## src/rtl/apb_pkg.sv

```systemverilog
// Shared types and slave-select decode for the APB initiator of the AHB2APB bridge.
package apb_pkg;

    typedef enum logic [1:0] {
        IDLE   = 2'd0,
        SETUP  = 2'd1,
        ACCESS = 2'd2,
        ERR    = 2'd3
    } apb_state_e;

    localparam logic [2:0] PSEL_S0   = 3'b001;
    localparam logic [2:0] PSEL_S1   = 3'b010;
    localparam logic [2:0] PSEL_S2   = 3'b100;
    localparam logic [2:0] PSEL_NONE = 3'b000;

    // Select field value 3 has no slave behind it.
    function automatic logic [2:0] decode_sel(input logic [1:0] field);
        logic [2:0] sel;
        case (field)
            2'd0:    sel = PSEL_S0;
            2'd1:    sel = PSEL_S1;
            2'd2:    sel = PSEL_S2;
            default: sel = PSEL_NONE;
        endcase
        return sel;
    endfunction

endpackage

```

## src/rtl/apb_addr_decoder.sv

```systemverilog
// Combinational address decode from the 2-bit select field to a one-hot APB psel.
module apb_addr_decoder
    import apb_pkg::*;
#(
    parameter int ADDR_W  = 32,
    parameter int SEL_LSB = 12
) (
    input  logic [ADDR_W-1:0] addr,
    output logic [2:0]        psel,
    output logic              unmapped
);

    // Only the select field matters; the rest of the address is intentionally ignored.
    logic unused_addr_bits;
    assign unused_addr_bits = ^addr;

    always_comb begin
        psel     = decode_sel(addr[SEL_LSB+1:SEL_LSB]);
        unmapped = (psel == PSEL_NONE);
    end

endmodule

```

## src/rtl/apb_master.sv

```systemverilog
// APB initiator: accepts one command at a time, runs SETUP/ACCESS with wait states
// and a timeout, and returns a one-cycle response strobe.
module apb_master
    import apb_pkg::*;
#(
    parameter int ADDR_W  = 32,
    parameter int DATA_W  = 32,
    parameter int SEL_LSB = 12,
    parameter int TIMEOUT = 16
) (
    input  logic              hclk,
    input  logic              hresetn,
    input  logic              cmd_valid,
    output logic              cmd_ready,
    input  logic              cmd_write,
    input  logic [ADDR_W-1:0] cmd_addr,
    input  logic [DATA_W-1:0] cmd_wdata,
    output logic              rsp_valid,
    output logic [DATA_W-1:0] rsp_rdata,
    output logic              rsp_err,
    output logic [2:0]        psel,
    output logic              penable,
    output logic              pwrite,
    output logic [ADDR_W-1:0] paddr,
    output logic [DATA_W-1:0] pwdata,
    input  logic [DATA_W-1:0] prdata,
    input  logic              pready
);

    apb_state_e state, state_nxt;
    logic [2:0] dec_psel;
    logic [2:0] sel_q;
    logic       dec_unmapped;
    logic       accept;
    logic       timeout_hit;
    logic [7:0] wait_cnt;

    apb_addr_decoder #(
        .ADDR_W (ADDR_W),
        .SEL_LSB(SEL_LSB)
    ) u_dec (
        .addr    (cmd_addr),
        .psel    (dec_psel),
        .unmapped(dec_unmapped)
    );

    assign accept = cmd_valid && cmd_ready;
    // Counter holds the number of earlier stalled ACCESS cycles, so this cycle is the TIMEOUT-th.
    assign timeout_hit = !pready && (wait_cnt == 8'(TIMEOUT - 1));

    always_ff @(posedge hclk) begin
        if (!hresetn) begin
            state <= IDLE;
        end else begin
            state <= state_nxt;
        end
    end

    always_comb begin
        state_nxt = state;
        case (state)
            IDLE: begin
                if (accept) begin
                    state_nxt = dec_unmapped ? ERR : SETUP;
                end
            end
            SETUP:   state_nxt = ACCESS;
            ACCESS: begin
                if (pready || timeout_hit) begin
                    state_nxt = IDLE;
                end
            end
            default: state_nxt = IDLE;
        endcase
    end

    always_comb begin
        cmd_ready = hresetn && (state == IDLE);
        psel      = PSEL_NONE;
        penable   = 1'b0;
        if (state == SETUP || state == ACCESS) begin
            psel = sel_q;
        end
        if (state == ACCESS) begin
            penable = 1'b1;
        end
    end

    // Command latch: paddr/pwrite/pwdata stay stable from SETUP until the next accept.
    always_ff @(posedge hclk) begin
        if (!hresetn) begin
            paddr  <= '0;
            pwdata <= '0;
            pwrite <= 1'b0;
            sel_q  <= PSEL_NONE;
        end else if (accept) begin
            paddr  <= cmd_addr;
            pwdata <= cmd_wdata;
            pwrite <= cmd_write;
            sel_q  <= dec_psel;
        end
    end

    // Response registers and wait counter; rsp_rdata/rsp_err persist between responses.
    always_ff @(posedge hclk) begin
        if (!hresetn) begin
            rsp_valid <= 1'b0;
            rsp_rdata <= '0;
            rsp_err   <= 1'b0;
            wait_cnt  <= '0;
        end else begin
            rsp_valid <= 1'b0;
            case (state)
                IDLE: begin
                    if (accept) begin
                        wait_cnt <= '0;
                        if (dec_unmapped) begin
                            rsp_valid <= 1'b1;
                            rsp_err   <= 1'b1;
                            rsp_rdata <= '0;
                        end
                    end
                end
                ACCESS: begin
                    if (pready) begin
                        rsp_valid <= 1'b1;
                        rsp_err   <= 1'b0;
                        rsp_rdata <= pwrite ? '0 : prdata;
                    end else if (timeout_hit) begin
                        rsp_valid <= 1'b1;
                        rsp_err   <= 1'b1;
                        rsp_rdata <= '0;
                    end else begin
                        wait_cnt <= wait_cnt + 8'd1;
                    end
                end
                default: ;
            endcase
        end
    end

endmodule
```

## config.mk

```make
export PLATFORM = ihp-sg13g2
export DESIGN_NAME = apb_master
export DESIGN_NICKNAME = d
export VERILOG_FILES = /design/src/rtl/apb_pkg.sv /design/src/rtl/apb_addr_decoder.sv /design/src/rtl/apb_master.sv
export SDC_FILE = /design/constraint.sdc
export NUM_CORES = 1
export LEC_CHECK = 0
export BUFFER_PORTS_ARGS = -buffer_cell sg13g2_buf_4
export CELL_PAD_IN_SITES_DETAIL_PLACEMENT = 1
export CELL_PAD_IN_SITES_GLOBAL_PLACEMENT = 1
export CORE_ASPECT_RATIO = 0.6
export CORE_MARGIN = 20
export CORE_UTILIZATION = 42
export DETAILED_ROUTE_END_ITERATION = 12
export PLACE_DENSITY = 0.88
export SYNTH_ARGS = -nofsm -noshare
export SYNTH_HDL_FRONTEND = slang
export SYNTH_SLANG_ARGS = --single-unit
```

## constraint.sdc

```tcl
create_clock -name hclk -period 2.93 [get_ports hclk]
set_input_delay 0.293 -clock hclk [delete_from_list [all_inputs] [get_ports hclk]]
set_output_delay 0.293 -clock hclk [all_outputs]
set_load 0.05 [all_outputs]
```

==> summary.md, run 1 <==
| Metric | Value |
|---|---|
| TritonCTS clock tree | `built` |
| Max-fanout violation count | `1` |
| Worst setup EP type | `flip-flop` |
| Max Slew Vio Count | `0` |
| Post-CTS sizing | `0` |
| Critical Path RT | `3.10 ns` |
| Clock Latency Late Sink | `0.30 ns` |
| Hold Crit Class | `in -> reg` |
| Final core occ | `65.1%` |
| First-pass GRT wire length | `36700 µm` |
| Worst Clk Skew | `0.00478 ns` |
| Layout area overhead | `49.9%` |
| Setup TNS | `0 ns` |
| Max VDD drop | `3.70 mV` |
| DRC Markers | `0` |
| Clock Sinks | `112` |
| Fin. Hold Viols | `0` |
| Core area | `20600 µm²` |
| Post-route clock period utilization | `70.1%` |
| Clock Tree Buf Depth | `2` |
| Vias per cell | `5.14` |
| Crit path launch type | `flip-flop` |
| Fill cell count | `1328` |
| Failing checks | `fanout limit` |
| Placed insts | `815` |
| Critical path's largest stage delay | `0.23 ns` |
| Die Area | `34900 µm²` |
| Syn Area/Cell | `18.2 µm²` |
| Max Cap Viol | `0` |
| N_diodes | `0` |
| Cell Chain, Critical Path | `nor2_1, nand2_1, inv_1, buf_1, buf_1, buf_1, buf_1, buf_1, nand2_1, a21oi_1` |
| Vias in the first global route | `4884` |
| DRT Pass-1 Iters | `4` |
| Die H | `153 µm` |
| Data arrival time of the worst path | `2.22 ns` |
| Layout cell share with drive strength beyond 1 | `27.3%` |
| Synth warn | `1` |
| H-Tree Depth | `4` |
| Via Count | `4276` |
| Sequential fraction of the synthesis area | `61.4%` |
| Die X | `228 µm` |
| Fin nets | `935` |
| Iter 0 DRT Violations | `175` |
| WL per Instance | `29.0 µm` |
| Dpl ws | `0.800 ns` |
| Area of the mapped netlist | `8940 µm²` |
| CP max stage cell | `nand2_1` |
| Worst-margin pin slew | `0.358 ns` |
| Status | `finished with violations` |
| Num CTS Buffers | `17` |
| Worst-path clk slew | `0.03 ns` |
| Largest net degree at the start of global routing | `17` |
| Crit-path leading delay family | `buffers and inverters` |
| Leak Pwr | `464 nW` |
| Root Driver | `buf_8` |
| Final setup viols | `0` |
| Critical path buffers and inverters | `6` |
| Fin crit period | `2.05 ns` |
| Cell Rows | `29` |
| Initial antenna violation count | `0` |
| Critical path type | `reg -> reg` |
| Postcts setup bufs | `0` |
| RSZ-0062 raised after global routing | `false` |
| Cts hold-fix bufs | `0` |
| Worst-path fanout max | `8` |
| Synth cell types | `32` |
| PD cells | `281 nW/µm²` |
| Tap cells | `0` |
| Final cell count without fillers | `832` |
| Num ports | `205` |
| Max-slew headroom | `85.7%` |
| PortBufs | `204` |
| Starting density of the core | `43.4%` |
| Yosys reg bits | `112` |
| Final ANT Viol Nets | `0` |
| HPWL Detailed | `20400 µm` |
| Pwr Total | `3.77 mW` |
| Routed wire length | `24200 µm` |
| Fmax | `487 MHz` |
| Post-Syn Instances | `490` |
| Most common cell on crit path | `buf_1` |
| Fin worst setup slack | `0.877 ns` |
| Grt total ovfl | `0` |
| Tot GR Track Use | `9.33%` |
| GPL Wtd Cong | `0.583` |
## kinds of logic (layout without fill, tap and decap cells)
kind of cell / count (synthesis) / after routing / share of synthesized area [%]
buffers and inverters: 42 / 273 / 4.65
DFF: 112 / 112 / 61.4
muxes: 2 / 2 / 0.406
xor gates and xnor gates: 2 / 2 / 0.325
other: 1 / 112 / 0.0812
and+or+nand+nor: 212 / 212 / 19.4
AOI/OAI and AO/OA: 119 / 119 / 13.7
## cells in the mapped netlist
master | instances | area (µm²)
buf_8 | 6 | 142
or3_1 | 1 | 12.7
nor4_2 | 2 | 43.5
inv_2 | 1 | 7.26
nand2_1 | 136 | 987
nor2_1 | 8 | 58.1
or2_1 | 1 | 9.07
or4_1 | 1 | 14.5
a21o_1 | 34 | 432
and4_1 | 1 | 14.5
a21o_2 | 1 | 14.5
buf_2 | 4 | 36.3
o21ai_1 | 8 | 72.6
nand2b_1 | 3 | 27.2
or4_2 | 2 | 32.7
a21oi_1 | 73 | 662
tiehi | 1 | 7.26
inv_1 | 9 | 49.0
buf_4 | 3 | 43.5
and2_1 | 38 | 345
xnor2_1 | 1 | 14.5
a221oi_1 | 3 | 43.5
nand3_1 | 8 | 72.6
nor4_1 | 1 | 10.9
nand3b_1 | 2 | 25.4
and3_1 | 1 | 12.7
nor3_1 | 3 | 27.2
mux2_1 | 2 | 36.3
dfrbpq_1 | 112 | 5490
xor2_1 | 1 | 14.5
nand4_1 | 4 | 43.5
buf_1 | 19 | 138
## cell usage in the layout, fill, tap and decap left out, types with 2 or more instances in the layout
| cell type | Yosys | layout |
|---|---|---|
| a21o_1 | 34 | 34 |
| a21oi_1 | 73 | 73 |
| a221oi_1 | 3 | 3 |
| and2_1 | 38 | 38 |
| buf_1 | 19 | 42 |
| buf_16 | 0 | 16 |
| buf_4 | 3 | 204 |
| dfrbpq_1 | 112 | 112 |
| inv_1 | 9 | 9 |
| mux2_1 | 2 | 2 |
| nand2_1 | 136 | 136 |
| nand2b_1 | 3 | 3 |
| nand3_1 | 8 | 8 |
| nand3b_1 | 2 | 2 |
| nand4_1 | 4 | 4 |
| nor2_1 | 8 | 8 |
| nor3_1 | 3 | 3 |
| nor4_2 | 2 | 2 |
| o21ai_1 | 8 | 8 |
| or4_2 | 2 | 2 |
| tiehi | 1 | 112 |
## where the power goes
part | switching [mW] | internal, mW
Clock | 0.423 | 0.817
Combinational | 0.216 | 0.148
Sequential | 0.0233 | 2.14
Total | 0.662 | 3.11
## cell type report
cell class                 count  area [µm²]  share of cell area (%)
timing repair buffer         246        3270                    24.4
clock buffer                  17         749                    5.59
multi-input combinational    335        3030                    22.6
sequential                   112        5490                    41.0
tie                          112         813                    6.07
inverter                      10        56.2                   0.420
## worst register-to-register path, stage delays in order, from the launching register on
cell and delay [ns]:
dfrbpq_1 0.22, nor2_1 0.17, nand2_1 0.23, inv_1 0.09
buf_1 0.21, buf_1 0.22, buf_1 0.20, buf_1 0.21
buf_1 0.21, nand2_1 0.09, a21oi_1 0.08
## metal layers
metal / vias up / routed length [µm] / global-route usage, %
Metal1: 2298 / - / -
Metal2: 1946 / 14000 / 24.4
Metal3: 32 / 9990 / 14.0
Metal4: 0 / 146 / 0
Metal5: - / 0 / 0
## sequential cells by signal, indices dropped and copies added (netlist names)
name and count:
rsp_err 1, sel_q 3, pwdata 32, rsp_valid 1
pwrite 1, paddr 32, state 2, wait_cnt 8
rsp_rdata 32
## final timing paths
path | from | end | slack (ns) | cells past startpoint
setup / recovery | state[1]$_SDFFE_PN0P_ | pwdata[18]$_SDFFE_PN0P_ | 0.88 | 10
hold / removal | cmd_wdata[0] | pwdata[0]$_SDFFE_PN0P_ | 0.17 | 3
setup reg to reg | state[1]$_SDFFE_PN0P_ | pwdata[18]$_SDFFE_PN0P_ | 0.88 | 10
hold reg to reg | sel_q[2]$_SDFFE_PN0P_ | sel_q[2]$_SDFFE_PN0P_ | 0.30 | 2
## stage by stage
step	hold slack [ns]	instance area (µm²)
5_1_grt	0.139	13400
6_report	0.166	13400
3_3_place_gp	0.290	12600
2_1_floorplan	0.272	9740
3_5_place_dp	0.295	12600
4_1_cts	0.142	13400
Note: power is estimated with default switching activity, not from simulation.
==> inputs of run 2 (changes only) <==
--- a/config.mk
+++ b/config.mk
@@ -5,14 +5,15 @@
 export SDC_FILE = /design/constraint.sdc
 export NUM_CORES = 1
 export LEC_CHECK = 0
+export ABC_AREA = 1
 export BUFFER_PORTS_ARGS = -buffer_cell sg13g2_buf_4
 export CELL_PAD_IN_SITES_DETAIL_PLACEMENT = 1
 export CELL_PAD_IN_SITES_GLOBAL_PLACEMENT = 1
 export CORE_ASPECT_RATIO = 0.6
 export CORE_MARGIN = 20
-export CORE_UTILIZATION = 42
+export CORE_UTILIZATION = 38
 export DETAILED_ROUTE_END_ITERATION = 12
-export PLACE_DENSITY = 0.88
+export PLACE_DENSITY = 0.82
 export SYNTH_ARGS = -nofsm -noshare
 export SYNTH_HDL_FRONTEND = slang
 export SYNTH_SLANG_ARGS = --single-unit
==> constraint.sdc (replaced) <==
create_clock -name hclk -period 2 [get_ports hclk]
set_input_delay 0.2 -clock hclk [delete_from_list [all_inputs] [get_ports hclk]]
set_output_delay 0.2 -clock hclk [all_outputs]
set_load 0.05 [all_outputs]
==> summary.md, run 2 <==
| Metric | Value |
|---|---|
| Status | `finished with violations (unchanged)` |
| Failing checks | `fanout limit (unchanged)` |
| Syn Area/Cell | `17.0 µm² (was 18.2 µm²)` |
| Most common cell on crit path | `buf_1 (unchanged)` |
| PD cells | `427 nW/µm² (was 281 nW/µm²)` |
| Die X | `236 µm (was 228 µm)` |
| GPL Wtd Cong | `0.555 (was 0.583)` |
| Most instantiated library cell after synthesis | `dfrbpq_1 (was nand2_1)` |
| Max VDD drop | `16.1 mV (was 3.70 mV)` |
| Hold Crit Class | `in -> reg (unchanged)` |
| Final ANT Viol Nets | `0 (unchanged)` |
| WL per Instance | `27.4 µm (was 29.0 µm)` |
| Crit path launch type | `flip-flop (unchanged)` |
| RR Startpoint | `state[0]$_SDFFE_PN0P_ (was state[1]$_SDFFE_PN0P_)` |
| Primary FF master, synth | `dfrbpq_1 (unchanged)` |
| Max-fanout violation count | `1 (unchanged)` |
| Worst hold path startpoint | `cmd_addr[16] (was cmd_wdata[0])` |
| Post-CTS sizing | `0 (unchanged)` |
| Die H | `158 µm (was 153 µm)` |
| N_diodes | `0 (unchanged)` |
| Post-synth top cells | `dfrbpq_1 (112), a21oi_1 (106), nand2_1 (86), inv_1 (78), o21ai_1 (69) (was nand2_1 (136), dfrbpq_1 (112), a21oi_1 (73), and2_1 (38), a21o_1 (34))` |
| Vias in the first global route | `4965 (was 4884)` |
| Num CTS Buffers | `17 (unchanged)` |
| Critical Path RT | `2.17 ns (was 3.10 ns)` |
| Root Driver | `buf_8 (unchanged)` |
| Final setup viols | `0 (unchanged)` |
| Critical path's largest stage delay | `0.23 ns (about the same)` |
| Die Area | `37300 µm² (was 34900 µm²)` |
| Cts hold-fix bufs | `0 (unchanged)` |
| Area of the mapped netlist | `8800 µm² (was 8940 µm²)` |
| Largest net degree at the start of global routing | `17 (unchanged)` |
| Vias per cell | `5.09 (was 5.14)` |
| Yosys reg bits | `112 (unchanged)` |
| Most common cell after layout, fill and taps aside | `buf_4 (unchanged)` |
| Clock Sinks | `112 (unchanged)` |
| Layout area overhead | `51.5% (was 49.9%)` |
| Clock Latency Late Sink | `0.30 ns (about the same)` |
| PortBufs | `204 (unchanged)` |
| R2r setup slk | `0.48 ns (was 0.88 ns)` |
| Combinational group share of total power | `11.4% (was 9.7%)` |
| Synth cell types | `23 (was 32)` |
| CP max stage cell | `dfrbpq_1 (was nand2_1)` |
| Switching part of the total | `18.6% (was 17.6%)` |
| Post-route clock period utilization | `75.8% (was 70.1%)` |
| Fin nets | `968 (was 935)` |
| Switch Pwr | `1.06 mW (was 0.662 mW)` |
| Clock share of power | `31.9% (was 32.9%)` |
| Initial antenna violation count | `0 (unchanged)` |
| Via Count | `4405 (was 4276)` |
| Internal | `4.63 mW (was 3.11 mW)` |
| Fmax | `660 MHz (was 487 MHz)` |
| Flop pwr share | `56.7% (was 57.4%)` |
| Worst setup EP type | `flip-flop (unchanged)` |
| Post-Syn Instances | `518 (was 490)` |
| Routed wire length | `23700 µm (was 24200 µm)` |
| Num ports | `205 (unchanged)` |
| Cell Rows | `30 (was 29)` |
| Max Slew Vio Count | `0 (unchanged)` |
| Worst reg2reg path endpoint | `pwdata[8]$_SDFFE_PN0P_ (was pwdata[18]$_SDFFE_PN0P_)` |
| HPWL Detailed | `20300 µm (was 20400 µm)` |
| Critical path type | `reg -> reg (unchanged)` |
| DRC Markers | `0 (unchanged)` |
| Setup TNS | `0 ns (unchanged)` |
| RSZ-0062 raised after global routing | `false (unchanged)` |
| Postcts setup bufs | `0 (unchanged)` |
| Worst hold slack | `0.0657 ns (was 0.166 ns)` |
| First-pass GRT wire length | `36000 µm (was 36700 µm)` |
| Worst Clk Skew | `0.00559 ns (was 0.00478 ns)` |
| Worst-margin pin slew | `0.259 ns (was 0.358 ns)` |
| Most frequent cells in the layout | `buf_4 (204), dfrbpq_1 (112), tiehi (112) (was buf_4 (204), nand2_1 (136), dfrbpq_1 (112), tiehi (112), a21oi_1 (73))` |
| Max-slew headroom | `89.7% (was 85.7%)` |
| WHS Endpoint | `paddr[16]$_SDFFE_PN0P_ (was pwdata[0]$_SDFFE_PN0P_)` |
| Fin crit period | `1.52 ns (was 2.05 ns)` |
| Tot GR Track Use | `8.55% (was 9.33%)` |
| Max Cap Viol | `0 (unchanged)` |
| Fin. Hold Viols | `0 (unchanged)` |
| Layout cell share with drive strength beyond 1 | `26.4% (was 27.3%)` |
| Hold Path Depth | `3 (unchanged)` |
| Clock Tree Buf Depth | `2 (unchanged)` |
| Worst-path fanout max | `7 (was 8)` |
| Tap cells | `0 (unchanged)` |
| Sequential fraction of the synthesis area | `62.4% (was 61.4%)` |
| Synth area leader | `dfrbpq_1 (unchanged)` |
| Data arrival time of the worst path | `1.68 ns (was 2.22 ns)` |
| Top-area cell type share of the netlist area | `62.4% (was 61.4%)` |
| Starting density of the core | `39.6% (was 43.4%)` |
| Biggest regs | `paddr (32), pwdata (32), rsp_rdata (32) (unchanged)` |
| Top cells by area, synth | `dfrbpq_1 (62%), a21oi_1 (11%), o21ai_1 (7.1%) (was dfrbpq_1 (61%), nand2_1 (11%), a21oi_1 (7.4%))` |
| H-Tree Depth | `4 (unchanged)` |
| Core area | `22200 µm² (was 20600 µm²)` |
| Iter 0 DRT Violations | `132 (was 175)` |
| Synth warn | `1 (unchanged)` |
| Grt total ovfl | `0 (unchanged)` |
| TritonCTS clock tree | `built (unchanged)` |
| DRT Pass-1 Iters | `4 (unchanged)` |
| Cell Chain, Critical Path | `nor3_2, and2_1, buf_1, buf_1, buf_1, buf_1, o21ai_1, a21oi_1 (was nor2_1, nand2_1, inv_1, buf_1, buf_1, buf_1, buf_1, buf_1, nand2_1, a21oi_1)` |
| Leak Pwr | `566 nW (was 464 nW)` |
| Worst-path clk slew | `0.03 ns (about the same)` |
| FF-to-FF path depth | `8 (was 10)` |
-- run 2: cell types whose count changed in the layout (fill, tap and decap cells not counted), sizes merged, moves of 4 or more --
cell,change
a21o,-34
a21oi,+33
and2,-36
buf,+7
inv,+69
nand2,-49
nand3,-4
nor2b,+7
o21ai,+61
-- run 2: cells by family (layout without fill, tap and decap cells) --
| kind of cell | Yosys count | in the layout | share of synthesized area [%] |
|---|---|---|---|
| xor gates and xnor gates | 1 | 1 | 0.165 |
| DFF | 112 | 112 | 62.4 |
| and+or+nand+nor | 115 | 115 | 10.3 |
| buffers and inverters | 113 | 349 | 8.87 |
| AOI/OAI and AO/OA | 176 | 176 | 18.2 |
| other | 1 | 112 | 0.0825 |
-- run 2: worst max-delay path by stage --
| stage | start | end | slack, ns | depth (start not counted) |
|---|---|---|---|---|
| final | state[0]$_SDFFE_PN0P_ | pwdata[8]$_SDFFE_PN0P_ | 0.48 | 8 |
| after global routing | state[0]$_SDFFE_PN0P_ | pwdata[8]$_SDFFE_PN0P_ | 0.35 | 8 |
| after CTS | state[0]$_SDFFE_PN0P_ | pwdata[8]$_SDFFE_PN0P_ | 0.47 | 8 |
| after detailed placement | hresetn | pwdata[8]$_SDFFE_PN0P_ | 0.40 | 10 |
| after global placement | hresetn | pwdata[6]$_SDFFE_PN0P_ | 0.53 | 10 |
| after floorplan | hresetn | rsp_rdata[23]$_SDFFE_PN0P_ | 0.65 | 11 |
-- run 2: per-layer routing --
metal   global-route usage [%]  vias up  wire length [µm]
Metal1                       -     2338                 -
Metal2                    23.1     2026             14300
Metal3                    12.3       41              9160
Metal4                   0.109        0               249
Metal5                       0        -                 0
-- run 2: metrics by stage --
stage | instance area, µm² | utilization, % | setup WS (ns) | power, mW | cells
detailed placement | 12600 | 56.6 | 0.395 | 3.90 | 848
global placement | 12600 | 56.6 | 0.527 | 3.88 | 848
global route | 13300 | 60.0 | 0.355 | 5.85 | 865
finish | 13300 | 60.0 | 0.484 | 5.69 | 865
floorplan | 9600 | - | 0.647 | 3.59 | 629
CTS | 13300 | 60.0 | 0.474 | 5.73 | 865
-- run 2: critical path: cells and delay by family (launching register included) --
family,cells,cell delay (ns)
compound gates,2,0.17
simple gates,2,0.31
flops,1,0.23
buf+inv,4,0.67
-- run 2: cell type report --
| class | instances | area [µm²] |
|---|---|---|
| multi-input cells | 292 | 2520 |
| fillers | 1468 | 8880 |
| tie cells | 112 | 813 |
| inverters | 79 | 435 |
| repair buffers | 253 | 3320 |
| clock buffers | 17 | 749 |
| flip-flops and latches | 112 | 5490 |
-- run 2: power groups by stage --
| stage | clock, mW | combinational (mW) | sequential, mW |
|---|---|---|---|
| after floorplan | 0 | 0.177 | 3.41 |
| after global placement | 0 | 0.634 | 3.25 |
| after detailed placement | 0 | 0.651 | 3.25 |
| after CTS | 1.85 | 0.654 | 3.22 |
| after global routing | 1.92 | 0.701 | 3.23 |
| final | 1.81 | 0.651 | 3.22 |
==> inputs of run 3 (changes only) <==
--- a/config.mk
+++ b/config.mk
@@ -5,15 +5,15 @@
 export SDC_FILE = /design/constraint.sdc
 export NUM_CORES = 1
 export LEC_CHECK = 0
-export ABC_AREA = 1
+export ABC_AREA = 0
 export BUFFER_PORTS_ARGS = -buffer_cell sg13g2_buf_4
 export CELL_PAD_IN_SITES_DETAIL_PLACEMENT = 1
 export CELL_PAD_IN_SITES_GLOBAL_PLACEMENT = 1
 export CORE_ASPECT_RATIO = 0.6
 export CORE_MARGIN = 20
-export CORE_UTILIZATION = 38
+export CORE_UTILIZATION = 35
 export DETAILED_ROUTE_END_ITERATION = 12
-export PLACE_DENSITY = 0.82
+export PLACE_DENSITY = 0.78
 export SYNTH_ARGS = -nofsm -noshare
 export SYNTH_HDL_FRONTEND = slang
 export SYNTH_SLANG_ARGS = --single-unit
==> constraint.sdc (replaced) <==
create_clock -name hclk -period 1.3 [get_ports hclk]
set_input_delay 0.13 -clock hclk [delete_from_list [all_inputs] [get_ports hclk]]
set_output_delay 0.13 -clock hclk [all_outputs]
set_load 0.05 [all_outputs]
==> summary.md, run 3 (same netlist as run 1, synthesis figures left out) <==
| Metric | Value |
|---|---|
| Metal4 WL | `124 µm (was 249 µm)` |
| Placed insts | `833 (was 848)` |
| Worst setup path endpoint | `rsp_rdata[31]$_SDFFE_PN0P_ (was pwdata[8]$_SDFFE_PN0P_)` |
| Layout cell share with drive strength beyond 1 | `28.3% (was 26.4%)` |
| Max-fanout violation count | `1 (unchanged)` |
| Worst reg2reg path endpoint | `rsp_rdata[31]$_SDFFE_PN0P_ (was pwdata[8]$_SDFFE_PN0P_)` |
| Fin nets | `987 (was 968)` |
| H-Tree Depth | `4 (unchanged)` |
| Core area | `24900 µm² (was 22200 µm²)` |
| Setup TNS | `0 ns (unchanged)` |
| Hold Crit Class | `in -> reg (unchanged)` |
| FF-to-FF path depth | `6 (was 8)` |
| Die X | `246 µm (was 236 µm)` |
| DRC Markers | `0 (unchanged)` |
| Starting density of the core | `35.9% (was 39.6%)` |
| Clock Sinks | `112 (unchanged)` |
| Tot GR Track Use | `8.16% (was 8.55%)` |
| GPL Wtd Cong | `0.571 (was 0.555)` |
| Leak Pwr | `704 nW (was 566 nW)` |
| Routed wire length | `24900 µm (was 23700 µm)` |
| Most frequent cells in the layout | `buf_4 (206), nand2_1 (136), dfrbpq_1 (112), tiehi (112), a21oi_1 (73) (was buf_4 (204), dfrbpq_1 (112), tiehi (112))` |
| Final ANT Viol Nets | `0 (unchanged)` |
| Clock Latency Late Sink | `0.30 ns (about the same)` |
| Critical Path RT | `1.48 ns (was 2.17 ns)` |
| PortBufs | `204 (unchanged)` |
| Max Cap Viol | `0 (unchanged)` |
| Iter 0 DRT Violations | `169 (was 132)` |
| Via Count | `4514 (was 4405)` |
| Tap cells | `0 (unchanged)` |
| Num CTS Buffers | `17 (unchanged)` |
| DRT Pass-1 Iters | `4 (unchanged)` |
| Routed wl Metal3 | `10200 µm (was 9160 µm)` |
| Failing checks | `fanout limit (unchanged)` |
| Initial antenna violation count | `0 (unchanged)` |
| Layout area overhead | `58.6% (was 51.5%)` |
| First-pass GRT wire length | `37200 µm (was 36000 µm)` |
| PD cells | `607 nW/µm² (was 427 nW/µm²)` |
| Final setup viols | `0 (unchanged)` |
| Root Driver | `buf_8 (unchanged)` |
| Die Area | `40300 µm² (was 37300 µm²)` |
| WL Metal2 | `14700 µm (was 14300 µm)` |
| Worst setup EP type | `flip-flop (unchanged)` |
| RR Startpoint | `wait_cnt[3]$_SDFFE_PN0P_ (was state[0]$_SDFFE_PN0P_)` |
| Clock share of power | `32.8% (was 31.9%)` |
| Final cell count without fillers | `884 (was 865)` |
| Biggest regs | `paddr (32), pwdata (32), rsp_rdata (32) (unchanged)` |
| Worst-margin pin slew | `0.289 ns (was 0.259 ns)` |
| Data arrival time of the worst path | `1.41 ns (was 1.68 ns)` |
| Worst Clk Skew | `0.00612 ns (was 0.00559 ns)` |
| TritonCTS clock tree | `built (unchanged)` |
| Cell Rows | `32 (was 30)` |
| Crit path launch type | `flip-flop (unchanged)` |
| R2r setup slk | `0.07 ns (was 0.48 ns)` |
| Crit. Startpoint | `wait_cnt[3]$_SDFFE_PN0P_ (was state[0]$_SDFFE_PN0P_)` |
| Max Slew Vio Count | `0 (unchanged)` |
| Switch Pwr | `1.53 mW (was 1.06 mW)` |
| Num ports | `205 (unchanged)` |
| Critical path type | `reg -> reg (unchanged)` |
| Clock Tree Buf Depth | `2 (unchanged)` |
| Flop pwr share | `56.7% (about the same)` |
| Worst-path clk slew | `0.03 ns (about the same)` |
| RSZ-0062 raised after global routing | `false (unchanged)` |
| Die H | `164 µm (was 158 µm)` |
| Internal | `7.08 mW (was 4.63 mW)` |
| Status | `finished with violations (unchanged)` |
| N_diodes | `0 (unchanged)` |
| Switching part of the total | `17.8% (was 18.6%)` |
| Vias per cell | `5.11 (was 5.09)` |
| WL per Instance | `28.2 µm (was 27.4 µm)` |
| Max-slew headroom | `88.5% (was 89.7%)` |
| Combinational group share of total power | `10.6% (was 11.4%)` |
| Worst-path fanout max | `8 (was 7)` |
| HPWL Detailed | `20700 µm (was 20300 µm)` |
| Most common cell after layout, fill and taps aside | `buf_4 (unchanged)` |
| Vias in the first global route | `5029 (was 4965)` |
| Post-route clock period utilization | `94.6% (was 75.8%)` |
| Fmax | `813 MHz (was 660 MHz)` |
| Fin. Hold Viols | `0 (unchanged)` |
| Max VDD drop | `10.9 mV (was 16.1 mV)` |
| Fin crit period | `1.23 ns (was 1.52 ns)` |
| Grt total ovfl | `0 (unchanged)` |
| Largest net degree at the start of global routing | `17 (unchanged)` |
## run 3: critical path, cell delays in order, from the launching register on
cell and delay [ns]:
dfrbpq_1 0.21, and4_2 0.15, a21o_2 0.14, a221oi_1 0.21, buf_8 0.14, buf_1 0.12
a21o_1 0.13
## run 3: layout make-up
cell class	count	area, µm²
tie cells	112	813
clock buffers	17	749
inverters	10	56.2
repair buffers	298	4020
multi-input cells	335	3050
fillers	1593	10700
flip-flops and latches	112	5490
## run 3: worst min-delay path by stage
stage | start | end | slack [ns] | cells past startpoint
detailed placement | sel_q[0]$_SDFFE_PN0P_ | sel_q[0]$_SDFFE_PN0P_ | 0.29 | 2
floorplan | cmd_addr[0] | paddr[0]$_SDFFE_PN0P_ | 0.24 | 2
global placement | paddr[12]$_SDFFE_PN0P_ | paddr[12]$_SDFFE_PN0P_ | 0.28 | 2
finish | cmd_addr[23] | paddr[23]$_SDFFE_PN0P_ | 0.01 | 3
global route | cmd_addr[14] | paddr[14]$_SDFFE_PN0P_ | 0.003 | 3
CTS | cmd_wdata[3] | pwdata[3]$_SDFFE_PN0P_ | 0.0007 | 3
## run 3: what timing repair did
action | in CTS | in global routing
hold buffers | 30 | 0
endpoints found under the setup margin | 4 | 72
setup buffers | 0 | 4
endpoints found under the hold margin | 30 | 0
gates resized for setup | 1 | 14
pin swaps | 0 | 2
cloned | 0 | 0
## run 3: per-layer routing
metal / share of wire [%] / global-route usage [%]
Metal4: 0.50 / 0
Metal2: 59 / 21.7
Metal5: 0 / 0
Metal3: 41 / 12.2
## run 3: power by group through the flow
| stage | clock [mW] | sequential [mW] | combinational [mW] |
|---|---|---|---|
| finish | 2.82 | 4.88 | 0.910 |
| global route | 2.99 | 4.89 | 0.976 |
| CTS | 2.88 | 4.88 | 0.903 |
| detailed placement | 0 | 4.92 | 0.840 |
| global placement | 0 | 4.91 | 0.823 |
| floorplan | 0 | 5.09 | 0.240 |
## run 3: per-stage QoR
| step | utilization, % | setup slack [ns] | hold WS [ns] | total power, mW | cell area, µm² |
|---|---|---|---|---|---|
| finish | 56.9 | 0.0697 | 0.0132 | 8.61 | 14200 |
| global route | 56.9 | 0.00846 | 0.00330 | 8.85 | 14200 |
| CTS | 56.6 | 0.00387 | 0.000677 | 8.66 | 14100 |
| detailed placement | 51.6 | -0.00375 | 0.289 | 5.76 | 12900 |
| global placement | 51.6 | 0.107 | 0.284 | 5.74 | 12900 |
| floorplan | - | 0.172 | 0.236 | 5.33 | 9740 |
